## src/rtl/cache_manage_unit.sv

```systemverilog
// cache_manage_unit: miss/refill controller between the CPU memory stage
// and a 2-way set-associative write-back cache array.
// Ports:
//   clk, rst (async, active-low)
//   cpu_*   : request in, stall/ready/load data out
//   cache_* : array addr/load/store/edit/ubhw/din out, registered status in
//   mem_*   : word bus, cs/we/addr/data out, data/ack in
//   hit_count_o / miss_count_o : wrapping statistics
module cache_manage_unit #(
  parameter int ADDR_BITS  = 32,
  parameter int LINE_WORDS = 4
) (
  input  logic                 clk,
  input  logic                 rst,
  input  logic                 cpu_req_i,
  input  logic                 cpu_we_i,
  input  logic [ADDR_BITS-1:0] cpu_addr_i,
  input  logic [31:0]          cpu_din_i,
  input  logic [2:0]           cpu_ubhw_i,
  output logic                 cpu_stall_o,
  output logic                 cpu_ready_o,
  output logic [31:0]          cpu_dout_o,
  output logic [ADDR_BITS-1:0] cache_addr_o,
  output logic                 cache_load_o,
  output logic                 cache_store_o,
  output logic                 cache_edit_o,
  output logic [2:0]           cache_ubhw_o,
  output logic [31:0]          cache_din_o,
  input  logic                 cache_hit_i,
  input  logic                 cache_valid_i,
  input  logic                 cache_dirty_i,
  input  logic [22:0]          cache_tag_i,
  input  logic [31:0]          cache_dout_i,
  output logic                 mem_cs_o,
  output logic                 mem_we_o,
  output logic [ADDR_BITS-1:0] mem_addr_o,
  output logic [31:0]          mem_data_o,
  input  logic [31:0]          mem_data_i,
  input  logic                 mem_ack_i,
  output logic [31:0]          hit_count_o,
  output logic [31:0]          miss_count_o
);

  localparam int BW    = $clog2(LINE_WORDS);
  localparam int OFF   = BW + 2;
  localparam int TAG_W = ADDR_BITS - 9;
  localparam logic [BW-1:0] LAST = BW'(LINE_WORDS - 1);
  localparam logic [2:0] UBHW_WORD = 3'b010;

  typedef enum logic [2:0] {
    IDLE,
    LOOKUP,
    CHECK,
    BACK_RD,
    BACK_WR,
    FILL
  } state_t;

  state_t               state_q;
  state_t               state_d;
  logic [BW-1:0]        beat_q;
  logic                 req_we_q;
  logic [ADDR_BITS-1:0] req_addr_q;
  logic [31:0]          req_din_q;
  logic [2:0]           req_ubhw_q;
  logic [TAG_W-1:0]     vtag_q;
  logic                 replay_q;
  logic                 wd_held_q;
  logic [31:0]          wdata_q;
  logic [31:0]          hit_q;
  logic [31:0]          miss_q;

  logic                 last_beat;
  logic [ADDR_BITS-1:0] line_addr;
  logic [ADDR_BITS-1:0] victim_addr;

  assign last_beat   = (beat_q == LAST);
  assign line_addr   = {req_addr_q[ADDR_BITS-1:OFF], beat_q, 2'b00};
  assign victim_addr = {vtag_q, req_addr_q[8:OFF], beat_q, 2'b00};

  assign cpu_stall_o  = (state_q != IDLE);
  assign hit_count_o  = hit_q;
  assign miss_count_o = miss_q;

  always_comb begin
    state_d       = state_q;
    cpu_ready_o   = 1'b0;
    cpu_dout_o    = '0;
    cache_addr_o  = '0;
    cache_load_o  = 1'b0;
    cache_store_o = 1'b0;
    cache_edit_o  = 1'b0;
    cache_ubhw_o  = '0;
    cache_din_o   = '0;
    mem_cs_o      = 1'b0;
    mem_we_o      = 1'b0;
    mem_addr_o    = '0;
    mem_data_o    = '0;
    unique case (state_q)
      IDLE: begin
        if (cpu_req_i) state_d = LOOKUP;
      end
      LOOKUP: begin
        cache_addr_o = req_addr_q;
        cache_ubhw_o = req_ubhw_q;
        if (req_we_q) begin
          cache_edit_o = 1'b1;
          cache_din_o  = req_din_q;
        end else begin
          cache_load_o = 1'b1;
        end
        state_d = CHECK;
      end
      CHECK: begin
        if (cache_hit_i) begin
          cpu_ready_o = 1'b1;
          if (!req_we_q) cpu_dout_o = cache_dout_i;
          state_d = IDLE;
        end else if (cache_valid_i && cache_dirty_i) begin
          state_d = BACK_RD;
        end else begin
          state_d = FILL;
        end
      end
      BACK_RD: begin
        // plain array read of the victim word, no LRU update
        cache_addr_o = line_addr;
        state_d      = BACK_WR;
      end
      BACK_WR: begin
        mem_cs_o   = 1'b1;
        mem_we_o   = 1'b1;
        mem_addr_o = victim_addr;
        // array data is only valid in the first cycle; hold it after
        mem_data_o = wd_held_q ? wdata_q : cache_dout_i;
        if (mem_ack_i) state_d = last_beat ? FILL : BACK_RD;
      end
      FILL: begin
        mem_cs_o   = 1'b1;
        mem_addr_o = line_addr;
        if (mem_ack_i) begin
          cache_store_o = 1'b1;
          cache_addr_o  = line_addr;
          cache_ubhw_o  = UBHW_WORD;
          cache_din_o   = mem_data_i;
          if (last_beat) state_d = LOOKUP;
        end
      end
      default: state_d = IDLE;
    endcase
  end

  always_ff @(posedge clk or negedge rst) begin
    if (!rst) begin
      state_q    <= IDLE;
      beat_q     <= '0;
      req_we_q   <= 1'b0;
      req_addr_q <= '0;
      req_din_q  <= '0;
      req_ubhw_q <= '0;
      vtag_q     <= '0;
      replay_q   <= 1'b0;
      wd_held_q  <= 1'b0;
      wdata_q    <= '0;
      hit_q      <= '0;
      miss_q     <= '0;
    end else begin
      state_q <= state_d;
      unique case (state_q)
        IDLE: begin
          if (cpu_req_i) begin
            req_we_q   <= cpu_we_i;
            req_addr_q <= cpu_addr_i;
            req_din_q  <= cpu_din_i;
            req_ubhw_q <= cpu_ubhw_i;
            replay_q   <= 1'b0;
          end
        end
        CHECK: begin
          if (cache_hit_i) begin
            if (!replay_q) hit_q <= hit_q + 32'd1;
          end else begin
            miss_q   <= miss_q + 32'd1;
            vtag_q   <= cache_tag_i;
            beat_q   <= '0;
            replay_q <= 1'b1;
          end
        end
        BACK_WR: begin
          if (mem_ack_i) begin
            // wraps to 0 after the last beat, ready for FILL
            beat_q    <= beat_q + BW'(1);
            wd_held_q <= 1'b0;
          end else if (!wd_held_q) begin
            wd_held_q <= 1'b1;
            wdata_q   <= cache_dout_i;
          end
        end
        FILL: begin
          if (mem_ack_i) beat_q <= beat_q + BW'(1);
        end
        default: ;
      endcase
    end
  end

endmodule

```

## config.mk

```make
export PLATFORM = ihp-sg13g2
export DESIGN_NAME = cache_manage_unit
export DESIGN_NICKNAME = d
export VERILOG_FILES = /design/src/rtl/cache_manage_unit.sv
export SDC_FILE = /design/constraint.sdc
export NUM_CORES = 1
export LEC_CHECK = 0
export BUFFER_PORTS_ARGS = -buffer_cell sg13g2_buf_4
export CORE_MARGIN = 20
export CORE_UTILIZATION = 51
export CTS_CLUSTER_DIAMETER = 200
export DETAILED_ROUTE_END_ITERATION = 8
export PLACE_DENSITY = 0.93
export SETUP_SLACK_MARGIN = 0.3
export SYNTH_ARGS = -nofsm -noshare
export SYNTH_HDL_FRONTEND = slang
export SYNTH_SLANG_ARGS = --single-unit
```

## constraint.sdc

```tcl
create_clock -name clk -period 1.8 [get_ports clk]
set_clock_uncertainty 0.15 [all_clocks]
set_input_delay 0.36 -clock clk [delete_from_list [all_inputs] [get_ports clk]]
set_output_delay 0.36 -clock clk [all_outputs]
set_load 0.01 [all_outputs]
```

==> metrics.yaml, run 1 <==
worstPathArrival_ns: 1.51
drv_fanout: 1
grt_max_degree: 17
ir_drop_uv: 12200
wl_per_cell_um: 41.1
die-area_um2: 50600
syn_avg_cell_area_um2: 18.8
crit_required_ns: 1.29
root_buffer: "buf_8"
fp.coreArea_um2: 33400
startpoint_type: "register"
diodes: 0
synth.distinct_cells: 34
ys_seq_area_share_pct: 54.5
vias: 10200
setup_violations: 157
worst_pin_slew_ns: 0.294
dp_hpwl_um: 37600
final_cell_mix: "297 x buf_4, 191 x dfrbpq_1, 181 x buf_8"
dr.first_iter.drc_count: 982
pin_count: 396
slew_violations: 0
cap_violations: 0
ys_warn_count: 1
antenna_found_initial: 0
wirelength_um: 63700
chipHeight_um: 225
start_util_pct: 52.1
route.detailed.drc: 0
critical_path.slowest_cell: "dfrbpq_2"
status: "complete, but fails checks"
fin_crit_sh_pct: 112
die_w_um: 225
synthCells: 926
max_slew_margin_pct: 88.3
cp_max_fo: 8
cts_buffers: 49
cts.sinks: 194
cts.htree.levels: 5
grt_pass1_vias: 9468
cts_tree: "built"
p_leak_nw: 690
rows: 48
ys_seq_elements: 194
dr.pass1.iters: 5
p_per_area_nw_per_um2: 686
gp_congestion: 0.642
ant_nets: 0
critical_path.max_stage_delay_ns: 0.21
viasPerCell: 6.57
final_cell_area_um2: 29500
fmax_ghz: 0.496
grt_pass1_wl_um: 78800
area_delta_synth_final_pct: 69.0
clk_path_buf_depth: 3
final_common_cell: "buf_4"
rsz0062_at_grt: "true"
hold_class: "in2reg"
violations: "max-fanout violations, negative setup slack"
layout_setup_ws_ns: -0.218
syn_area_um2: 17400
track_usage_pct: 13.8
period_needed_ns: 2.02
crit_path_end_kind: "primary output"
port_buffers: 393
drive_gt1_share_pct: 42.7
cp_cell_sequence: "inv_8 -> nand2_2 -> buf_1 -> buf_1 -> buf_1 -> buf_1 -> buf_2 -> buf_8 -> buf_2 -> buf_16 -> a21oi_2 -> buf_8"
taps: 0
hold_viol: 0
crit_type: "reg2out"
grt-ovfl-total: 0
clk_pin_slew_ns: 0.03
holdWs_ns: 0.0334
fin_nets: 1708
place_area_um2: 23800
crit_top_cell: "buf_1"
insertion_delay_ns: 0.38
-- path summary, 6_finish.rpt --
kind | from | endpoint | slack [ns] | depth (start not counted)
min in group asynchronous | rst | req_addr_q[27]$_DFFE_PN0P_ | 0.20 | 2
worst max-delay path | state_q[1]$_DFFE_PN0P_ | mem_addr_o[13] | -0.22 | 12
worst min-delay path | cache_tag_i[7] | vtag_q[7]$_DFFE_PN0P_ | 0.03 | 2
max in group asynchronous | rst | hit_count_o[20]$_DFFE_PN0P_ | 0.83 | 4
worst max register to register | state_q[1]$_DFFE_PN0P_ | miss_count_o[30]$_DFFE_PN0P_ | 0.14 | 10
worst min register to register | miss_count_o[31]$_DFFE_PN0P_ | miss_count_o[31]$_DFFE_PN0P_ | 0.14 | 1
-- routing by layer --
layer / up-vias / wire [um] / global-route usage, %
Metal2: 5000 / 33400 / 35.4
Metal4: 8 / 4920 / 0.682
Metal1: 4504 / - / -
Metal3: 649 / 25300 / 20.8
Metal5: - / 49 / 0
-- state kept, by name, summed over array words and instances, names as in the netlist, 2 cells and up --
signal        flops
wdata_q          32
miss_count_o     32
req_addr_q       32
beat_q            2
req_din_q        32
state_q           3
req_ubhw_q        3
hit_count_o      32
vtag_q           23
-- Yosys cell counts --
cell | count | area, um2
nor2b_1 | 35 | 318
buf_2 | 15 | 136
a21oi_1 | 61 | 553
a221oi_1 | 1 | 14.5
and3_1 | 5 | 63.5
nor2b_2 | 1 | 12.7
xnor2_1 | 43 | 624
nor2_1 | 50 | 363
or2_1 | 2 | 18.1
nand2_1 | 57 | 414
o21ai_1 | 7 | 63.5
buf_16 | 1 | 45.4
dfrbpq_1 | 194 | 9500
a21o_1 | 2 | 25.4
inv_1 | 46 | 250
nand2_2 | 1 | 10.9
buf_4 | 2 | 29.0
and2_1 | 79 | 717
nor3_1 | 11 | 99.8
xor2_1 | 22 | 319
a22oi_1 | 34 | 369
inv_2 | 1 | 7.26
buf_1 | 49 | 356
nand4_1 | 15 | 163
tielo | 1 | 7.26
nor4_1 | 6 | 65.3
mux2_1 | 124 | 2250
nor4_2 | 3 | 65.3
nor3_2 | 2 | 32.7
inv_4 | 1 | 10.9
nand3_1 | 20 | 181
and4_1 | 4 | 58.1
nand2b_1 | 30 | 272
nor2_2 | 1 | 10.9
-- logic make-up after synthesis --
kind of cell / Yosys count / share of synthesized area, %
AND/OR/NAND/NOR: 322 / 16.4
flip-flops: 194 / 54.5
multiplexers: 124 / 12.9
buffers and inverters: 115 / 4.79
AO/OA/AOI/OAI: 105 / 5.88
XOR/XNOR: 65 / 5.41
other: 1 / 0.0416
-- layout make-up --
class                      instances  area, um2
timing repair buffer             635      10700
inverter                          48        305
clock inverter                     2       10.9
sequential                       194       9510
fill                             773       3980
clock buffer                      50       1510
multi-input combinational        616       7440
tie                                2       14.5
-- power by group --
part           internal, W  switching (W)
Clock              0.00265        0.00143
Sequential         0.00789       0.000873
Combinational      0.00438        0.00299
Total               0.0149        0.00529
-- worst max-delay path, delay by kind of cell (launching register included) --
family                 cells  cell delay [ns]
buffers and inverters     10             0.75
flip-flops                 1             0.21
AO/OA/AOI/OAI              1             0.10
AND/OR/NAND/NOR            1             0.07
-- repair_timing --
item,in CTS,in global routing
setup buffers,42,36
gates cloned,0,0
pin swaps,57,47
gates resized for setup,217,170
setup endpoints to repair,243,324
hold buffers,0,24
endpoints found under the hold margin,0,24
-- stage by stage --
step | instances | util, % | power, W | setup TNS [ns] | setup slack (ns)
after global placement | 1391 | 71.0 | 0.0131 | 0 | 0.0747
after CTS | 1487 | 81.3 | 0.0184 | -10.83 | -0.152
after global routing | 1547 | 88.1 | 0.0208 | -30.77 | -0.306
final | 1547 | 88.1 | 0.0202 | -19.05 | -0.218
after detailed placement | 1393 | 71.0 | 0.0133 | 0 | 0.0268
after floorplan | 927 | - | 0.0111 | 0 | 0.256
(Power assumes the default switching activity.)
==> run 2, diff against run 1 <==
RECOVER_POWER = 100   (was default)
==> run 2 against run 1 <==
  * The flow still finishes with violations (max-fanout violations, negative setup slack)
  * Worst setup slack lost 0.0016 ns
  * Wire length is essentially flat
  * Global-route usage unchanged
  * Die area did not move
  * Power fell by 0.10%
  * Sequential share of layout area is 0.070 points higher
  * Hold slack is essentially flat
  * Final cell count stayed put
  * Utilization decreased by 0.19 points
  * Largest power group unchanged
==> metrics.yaml, run 2 (synthesized netlist as in run 1, its figures left out) <==
multi_input_area_um2: 7430  # -0.15%
layout_setup_ws_ns: -0.219  # -0.00162 ns
slew_violations: 0  # unchanged
route.detailed.drc: 0  # unchanged
start_util_pct: 52.1  # unchanged
grt_pass1_wl_um: 78800  # unchanged
final_core_util_pct: 87.9  # -0.19 points
critical_path.slowest_cell: "dfrbpq_2"
wirelength_um: 63600  # about the same
cts_tree: "built"
metal4_usage_pct: 0.682  # unchanged
final_common_cell: "buf_4"
die-area_um2: 50600  # unchanged
max_slew_margin_pct: 87.9  # -0.38 points
clk_path_buf_depth: 3  # unchanged
regArea_um2: 9510  # unchanged
use_metal3_pct: 20.8  # unchanged
setup_violations: 159  # +1.3%
hold_class: "in2reg"
area_delta_synth_final_pct: 68.6
p_per_area_nw_per_um2: 687  # +0.11%
crit_path_end_kind: "primary output"
ant_nets: 0  # unchanged
drive_gt1_share_pct: 41.9  # -0.84 points
cts_buffers: 49  # unchanged
chipHeight_um: 225  # unchanged
top_usage_layer: "Metal2"
fin_crit_sh_pct: 112  # about the same
cp_num_buf_inv: 10  # unchanged
n_fill_cell: 785  # +1.6%
track_usage_pct: 13.8  # unchanged
grt_pass1_vias: 9468  # unchanged
antenna_found_initial: 0  # unchanged
violations: "max-fanout violations, negative setup slack"
insertion_delay_ns: 0.38  # about the same
cp_max_fo: 8  # unchanged
cp_top_family: "buffers and inverters"
rsz0062_at_grt: "true"
clk_pin_slew_ns: 0.03  # about the same
rows: 48  # unchanged
root_buffer: "buf_8"
place_area_um2: 23800  # unchanged
hold_viol: 0  # unchanged
setup_tns_ns: -19.21  # -0.168 ns
period_needed_ns: 2.02  # +0.00162 ns
grt_max_degree: 17  # unchanged
port_buffers: 393  # unchanged
wl_per_cell_um: 41.1  # about the same
fmax_ghz: 0.495  # about the same
pin_count: 396  # unchanged
holdWs_ns: 0.0338  # +0.000393 ns
vias: 10200  # +0.069%
crit_type: "reg2out"
dr.pass1.iters: 5  # unchanged
critical_path.max_stage_delay_ns: 0.22  # about the same
fp.coreArea_um2: 33400  # unchanged
p_leak_nw: 691  # +0.12%
die_w_um: 225  # unchanged
cp_cell_sequence: "inv_8 -> nand2_2 -> buf_1 -> buf_1 -> buf_1 -> buf_1 -> buf_2 -> buf_8 -> buf_2 -> buf_16 -> a21oi_2 -> buf_8"
diodes: 0  # unchanged
cts.htree.levels: 5  # unchanged
final_cell_area_um2: 29400  # -0.22%
dp_hpwl_um: 37600  # unchanged
crit_required_ns: 1.29  # about the same
pre_cts_slack_ns: 0.0268  # unchanged
taps: 0  # unchanged
gp_congestion: 0.642  # unchanged
final_cell_mix: "291 x buf_4, 191 x dfrbpq_1, 181 x buf_8"
dr.first_iter.drc_count: 1035  # +5.4%
worst_pin_slew_ns: 0.304  # +0.00957 ns
fin_nets: 1708  # unchanged
cap_violations: 0  # unchanged
drv_fanout: 1  # unchanged
startpoint_type: "register"
viasPerCell: 6.57  # about the same
ir_drop_uv: 12200  # about the same
grt-ovfl-total: 0  # unchanged
status: "complete, but fails checks"
cts.sinks: 194  # unchanged
worstPathArrival_ns: 1.51  # about the same
crit_top_cell: "buf_1"
grt_use_metal2_pct: 35.4  # unchanged
-- run 2: per-layer routing --
metal   share of wire (%)  wire length, um
Metal5               0.19              122
Metal4                7.9             5030
Metal3                 40            25200
Metal2                 52            33300
-- run 2: worst register-to-register path, stage by stage, from the launching register on --
cell and delay (ns):
dfrbpq_2 0.22, buf_2 0.10, buf_1 0.07, nor2b_2 0.15
buf_8 0.10, nand4_1 0.08, buf_1 0.20, nor4_2 0.13
buf_2 0.14, nand4_1 0.14, xnor2_1 0.13
-- run 2: final cells by class --
class | instances | area share [%]
clock inverters | 2 | 0.0370
inverters | 48 | 1.04
flip-flops and latches | 194 | 32.3
multi-input cells | 616 | 25.3
clock buffers | 50 | 5.14
tie cells | 2 | 0.0494
repair buffers | 635 | 36.1
-- run 2: path summary, 6_finish.rpt --
| kind | start | cells after the start | slack [ns] | end |
|---|---|---|---|---|
| max in group asynchronous | rst | 4 | 0.49 | vtag_q[22]$_DFFE_PN0P_ |
| min in group asynchronous | rst | 2 | 0.39 | req_addr_q[27]$_DFFE_PN0P_ |
| worst max-delay path | state_q[1]$_DFFE_PN0P_ | 12 | -0.22 | mem_addr_o[13] |
| worst min register to register | miss_count_o[31]$_DFFE_PN0P_ | 1 | 0.14 | miss_count_o[31]$_DFFE_PN0P_ |
| worst max register to register | state_q[1]$_DFFE_PN0P_ | 10 | 0.06 | miss_count_o[30]$_DFFE_PN0P_ |
| worst min-delay path | cpu_din_i[29] | 2 | 0.03 | req_din_q[29]$_DFFE_PN0P_ |
-- run 2: per-stage QoR --
step,cells,total power [W]
after floorplan,927,0.0111
after global placement,1391,0.0131
after detailed placement,1393,0.0133
after CTS,1487,0.0184
after global routing,1547,0.0208
final,1547,0.0202
-- run 2: power breakdown --
group / switching, W / internal, W / total [W]
registers: 0.000870 / 0.00789 / 0.00876
logic: 0.00299 / 0.00437 / 0.00736
clock network: 0.00143 / 0.00265 / 0.00408
-- run 2: what timing repair did --
action,CTS,global route
setup buffers,42,36
resized for setup,217,170
hold endpoints to repair,0,24
hold buffers,0,24
cloned,0,0
endpoints found under the setup margin,243,324
pin swaps,57,47
==> run 3, diff against run 2 <==
ABC_AREA = 1   (was default)
==> run 3 against run 2 <==
  * The flow still finishes with violations (max-fanout violations, negative setup slack)
  * Worst setup slack lost 0.20 ns
  * Utilization grew 1.5 points
  * Register-to-register slack lost 0.48 ns
  * Critical path depth grew 2
  * Final cell count grew 9.7%
  * Global-route usage grew 1.1 points
  * Combinational power grew 12%
  * Synthesized cell count grew 11%
==> metrics.yaml, run 3 <==
status: "complete, but fails checks"
violations: "max-fanout violations, negative setup slack"
port_buffers: 393  # unchanged
clk_pin_slew_ns: 0.03  # about the same
crit_top_cell: "buf_1"
grt_pass1_wl_um: 84900  # +7.8%
intPower_w: 0.0152  # +1.9%
ff2ff_setup_slack_ns: -0.42  # -0.48 ns
chipHeight_um: 224  # -0.41%
vias: 11100  # +8.9%
drive_gt1_share_pct: 45.6  # +3.7 points
cp_cell_sequence: "nor2_2 -> buf_8 -> nand3_1 -> nor3_2 -> nand4_1 -> nor3_2 -> nand4_1 -> buf_1 -> buf_1 -> buf_1 -> buf_1 -> buf_2 -> o21ai_1 -> nor2b_1"
track_usage_pct: 14.9  # +1.1 points
start_util_pct: 53.0  # +0.86 points
synth_common_cells: "194 x dfrbpq_1, 135 x inv_1, 126 x nand2_1"
crit_required_ns: 1.90  # +0.61 ns
area_delta_synth_final_pct: 68.8
p_comb_share_pct: 39.4  # +3.0 points
worst_pin_slew_ns: 0.336  # +0.0318 ns
regArea_um2: 9510  # about the same
grt_pass1_vias: 10100  # +6.2%
min_from: "cache_tag_i[7]"
layout_setup_ws_ns: -0.424  # -0.205 ns
gp_congestion: 0.644  # +0.33%
cts_hold_buffers: 0  # unchanged
grt_max_degree: 17  # unchanged
r2r_end: "miss_count_o[13]$_DFFE_PN0P_"
diodes: 0  # unchanged
pin_count: 396  # unchanged
clk_path_buf_depth: 3  # unchanged
insertion_delay_ns: 0.37  # about the same
wirelength_um: 66900  # +5.1%
cp_num_buf_inv: 6  # -4
rr_worst_depth: 14  # +4
die-area_um2: 50200  # -0.82%
multi_input_area_um2: 7310  # -1.6%
synth_top_area_share_pct: 55.1  # +0.54 points
dp.cells: 1520  # +9.1%
slew_violations: 0  # unchanged
final_common_cell: "buf_4"
synthCells: 1025  # +11%
wl_per_cell_um: 39.4  # -4.1%
ir_drop_uv: 9710  # -21%
dr.pass1.iters: 5  # unchanged
synth_top_cell_by_area: "dfrbpq_1"
root_buffer: "buf_8"
hold_depth: 3  # +1
route.detailed.drc: 0  # unchanged
rsz0062_at_grt: "true"
drv_fanout: 1  # unchanged
synth_area_leaders: "dfrbpq_1 55%, mux2_1 9.7%, nand2_1 5.3%"
fmax_ghz: 0.450  # -9.2%
synth.distinct_cells: 27  # -21%
startpoint_type: "register"
cp_max_fo: 3  # -5
crit_type: "reg2reg"
final_cell_area_um2: 29100  # -0.88%
dp_hpwl_um: 39100  # +3.9%
synth_ff_type: "dfrbpq_1"
grt-ovfl-total: 0  # unchanged
ys_seq_area_share_pct: 55.1  # +0.54 points
switching_share_pct: 27.3  # +1.1 points
ys_warn_count: 1  # unchanged
max_slew_margin_pct: 86.6  # -1.3 points
p_per_area_nw_per_um2: 717  # +4.4%
syn_avg_cell_area_um2: 16.8  # -11%
hold_end: "vtag_q[7]$_DFFE_PN0P_"
ant_nets: 0  # unchanged
p_leak_nw: 625  # -9.6%
cap_violations: 0  # unchanged
crit_path_end_kind: "register"
seqPwrFrac_pct: 41.0  # -2.4 points
cp_top_family: "simple AND/OR/NAND/NOR gates"
cts_buffers: 49  # unchanged
setup_tns_ns: -29.94  # -10.73 ns
dr.first_iter.drc_count: 1019  # -1.5%
period_needed_ns: 2.22  # +0.205 ns
fin_nets: 1858  # +8.8%
antenna_found_initial: 0  # unchanged
die_w_um: 224  # -0.41%
ys_seq_elements: 194  # unchanged
pwr-share-clk_pct: 19.6  # -0.6 points
cts.sinks: 194  # unchanged
taps: 0  # unchanged
critical_path.slowest_cell: "nand4_1"
timing.rr.start: "state_q[2]$_DFFE_PN0P_"
hold_class: "in2reg"
cts.htree.levels: 5  # unchanged
total_power_w: 0.0209  # +3.5%
syn_area_um2: 17300  # -0.99%
fin_crit_sh_pct: 124  # +11 points
cts_tree: "built"
n_fill_cell: 740  # -5.7%
rows: 47  # -2.1%
viasPerCell: 6.52  # -0.76%
fp.coreArea_um2: 32600  # -2.6%
pre_cts_slack_ns: -0.249  # -0.276 ns
hold_viol: 0  # unchanged
p_switching_w: 0.00571  # +8.0%
worstPathArrival_ns: 2.32  # +0.81 ns
place_area_um2: 24000  # +0.88%
setup_violations: 191  # +20%
yosysMostFrequentCell: "dfrbpq_1"
final_cell_mix: "348 x buf_4, 190 x dfrbpq_1, 163 x buf_1"
final_cells: 1697  # +9.7%
critical_path.max_stage_delay_ns: 0.23  # about the same
-- run 3: cell count changes in the layout (fill, tap and decap cells not counted), moves of 27 or more --
cell	previous run	this run
nand2_1	55	93
nand2_2	3	33
and2_1	66	0
nor2b_2	1	60
mux2_1	124	92
buf_4	291	348
nand2b_1	30	3
buf_8	181	123
inv_1	36	127
buf_1	117	163
nor2_2	35	82
o21ai_1	7	95
a22oi_1	34	3
-- run 3: repair_timing --
| item | CTS | global route |
|---|---|---|
| setup endpoints to repair | 250 | 286 |
| setup buffers | 71 | 54 |
| pin swaps | 23 | 33 |
| resized for setup | 236 | 184 |
-- run 3: kinds of logic (layout without fill, tap and decap cells) --
logic type / Yosys count / after routing / share of synthesized area, %
xor+xnor: 48 / 48 / 4.04
other cells: 1 / 2 / 0.0421
simple gates: 355 / 355 / 16.7
buf+inv: 190 / 861 / 6.74
flops: 194 / 194 / 55.1
mux: 92 / 92 / 9.67
compound gates: 145 / 145 / 7.73
-- run 3: worst max-delay path by stage --
stage | depth (start not counted) | slack, ns | startpoint | to
floorplan | 12 | -0.37 | cache_hit_i | miss_count_o[24]$_DFFE_PN0P_
global placement | 9 | -0.18 | mem_ack_i | cache_addr_o[5]
detailed placement | 9 | -0.25 | mem_ack_i | cache_addr_o[5]
CTS | 12 | -0.14 | state_q[2]$_DFFE_PN0P_ | cache_din_o[22]
global route | 14 | -0.55 | state_q[2]$_DFFE_PN0P_ | miss_count_o[24]$_DFFE_PN0P_
finish | 14 | -0.42 | state_q[2]$_DFFE_PN0P_ | miss_count_o[13]$_DFFE_PN0P_
-- run 3: metal layers --
layer / global-route usage, % / vias up / wire length, um / share of wire, %
Metal1: - / 4779 / - / -
Metal2: 40.3 / 5432 / 33900 / 51
Metal3: 21.0 / 849 / 25800 / 39
Metal4: 0.721 / 9 / 7150 / 11
Metal5: 0 / - / 57 / 0.085
-- run 3: through the flow --
step	util, %	hold WS [ns]
after detailed placement	73.5	0.129
after floorplan	-	0.121
after global routing	89.4	-0.00317
after CTS	84.5	0.00104
final	89.4	0.00704
after global placement	73.5	0.120
-- run 3: layout make-up --
type / instances / share of cell area (%)
timing repair buffer: 674 / 34.3
tie: 2 / 0.0498
multi-input combinational: 640 / 25.1
inverter: 135 / 2.67
clock inverter: 2 / 0.0374
sequential: 194 / 32.6
clock buffer: 50 / 5.19
-- run 3: tightest hold or removal path: stages --
cell     delay (ns)
buf_4          0.06
nor2_2         0.05
a21oi_1        0.03
-- run 3: power groups by stage --
stage               Combinational (W)  Sequential (W)  Clock [W]
finish                        0.00823         0.00856    0.00410
global route                  0.00861         0.00865    0.00424
CTS                           0.00702         0.00844    0.00397
detailed placement            0.00584         0.00844          0
global placement              0.00567         0.00838          0
floorplan                     0.00313         0.00827          0
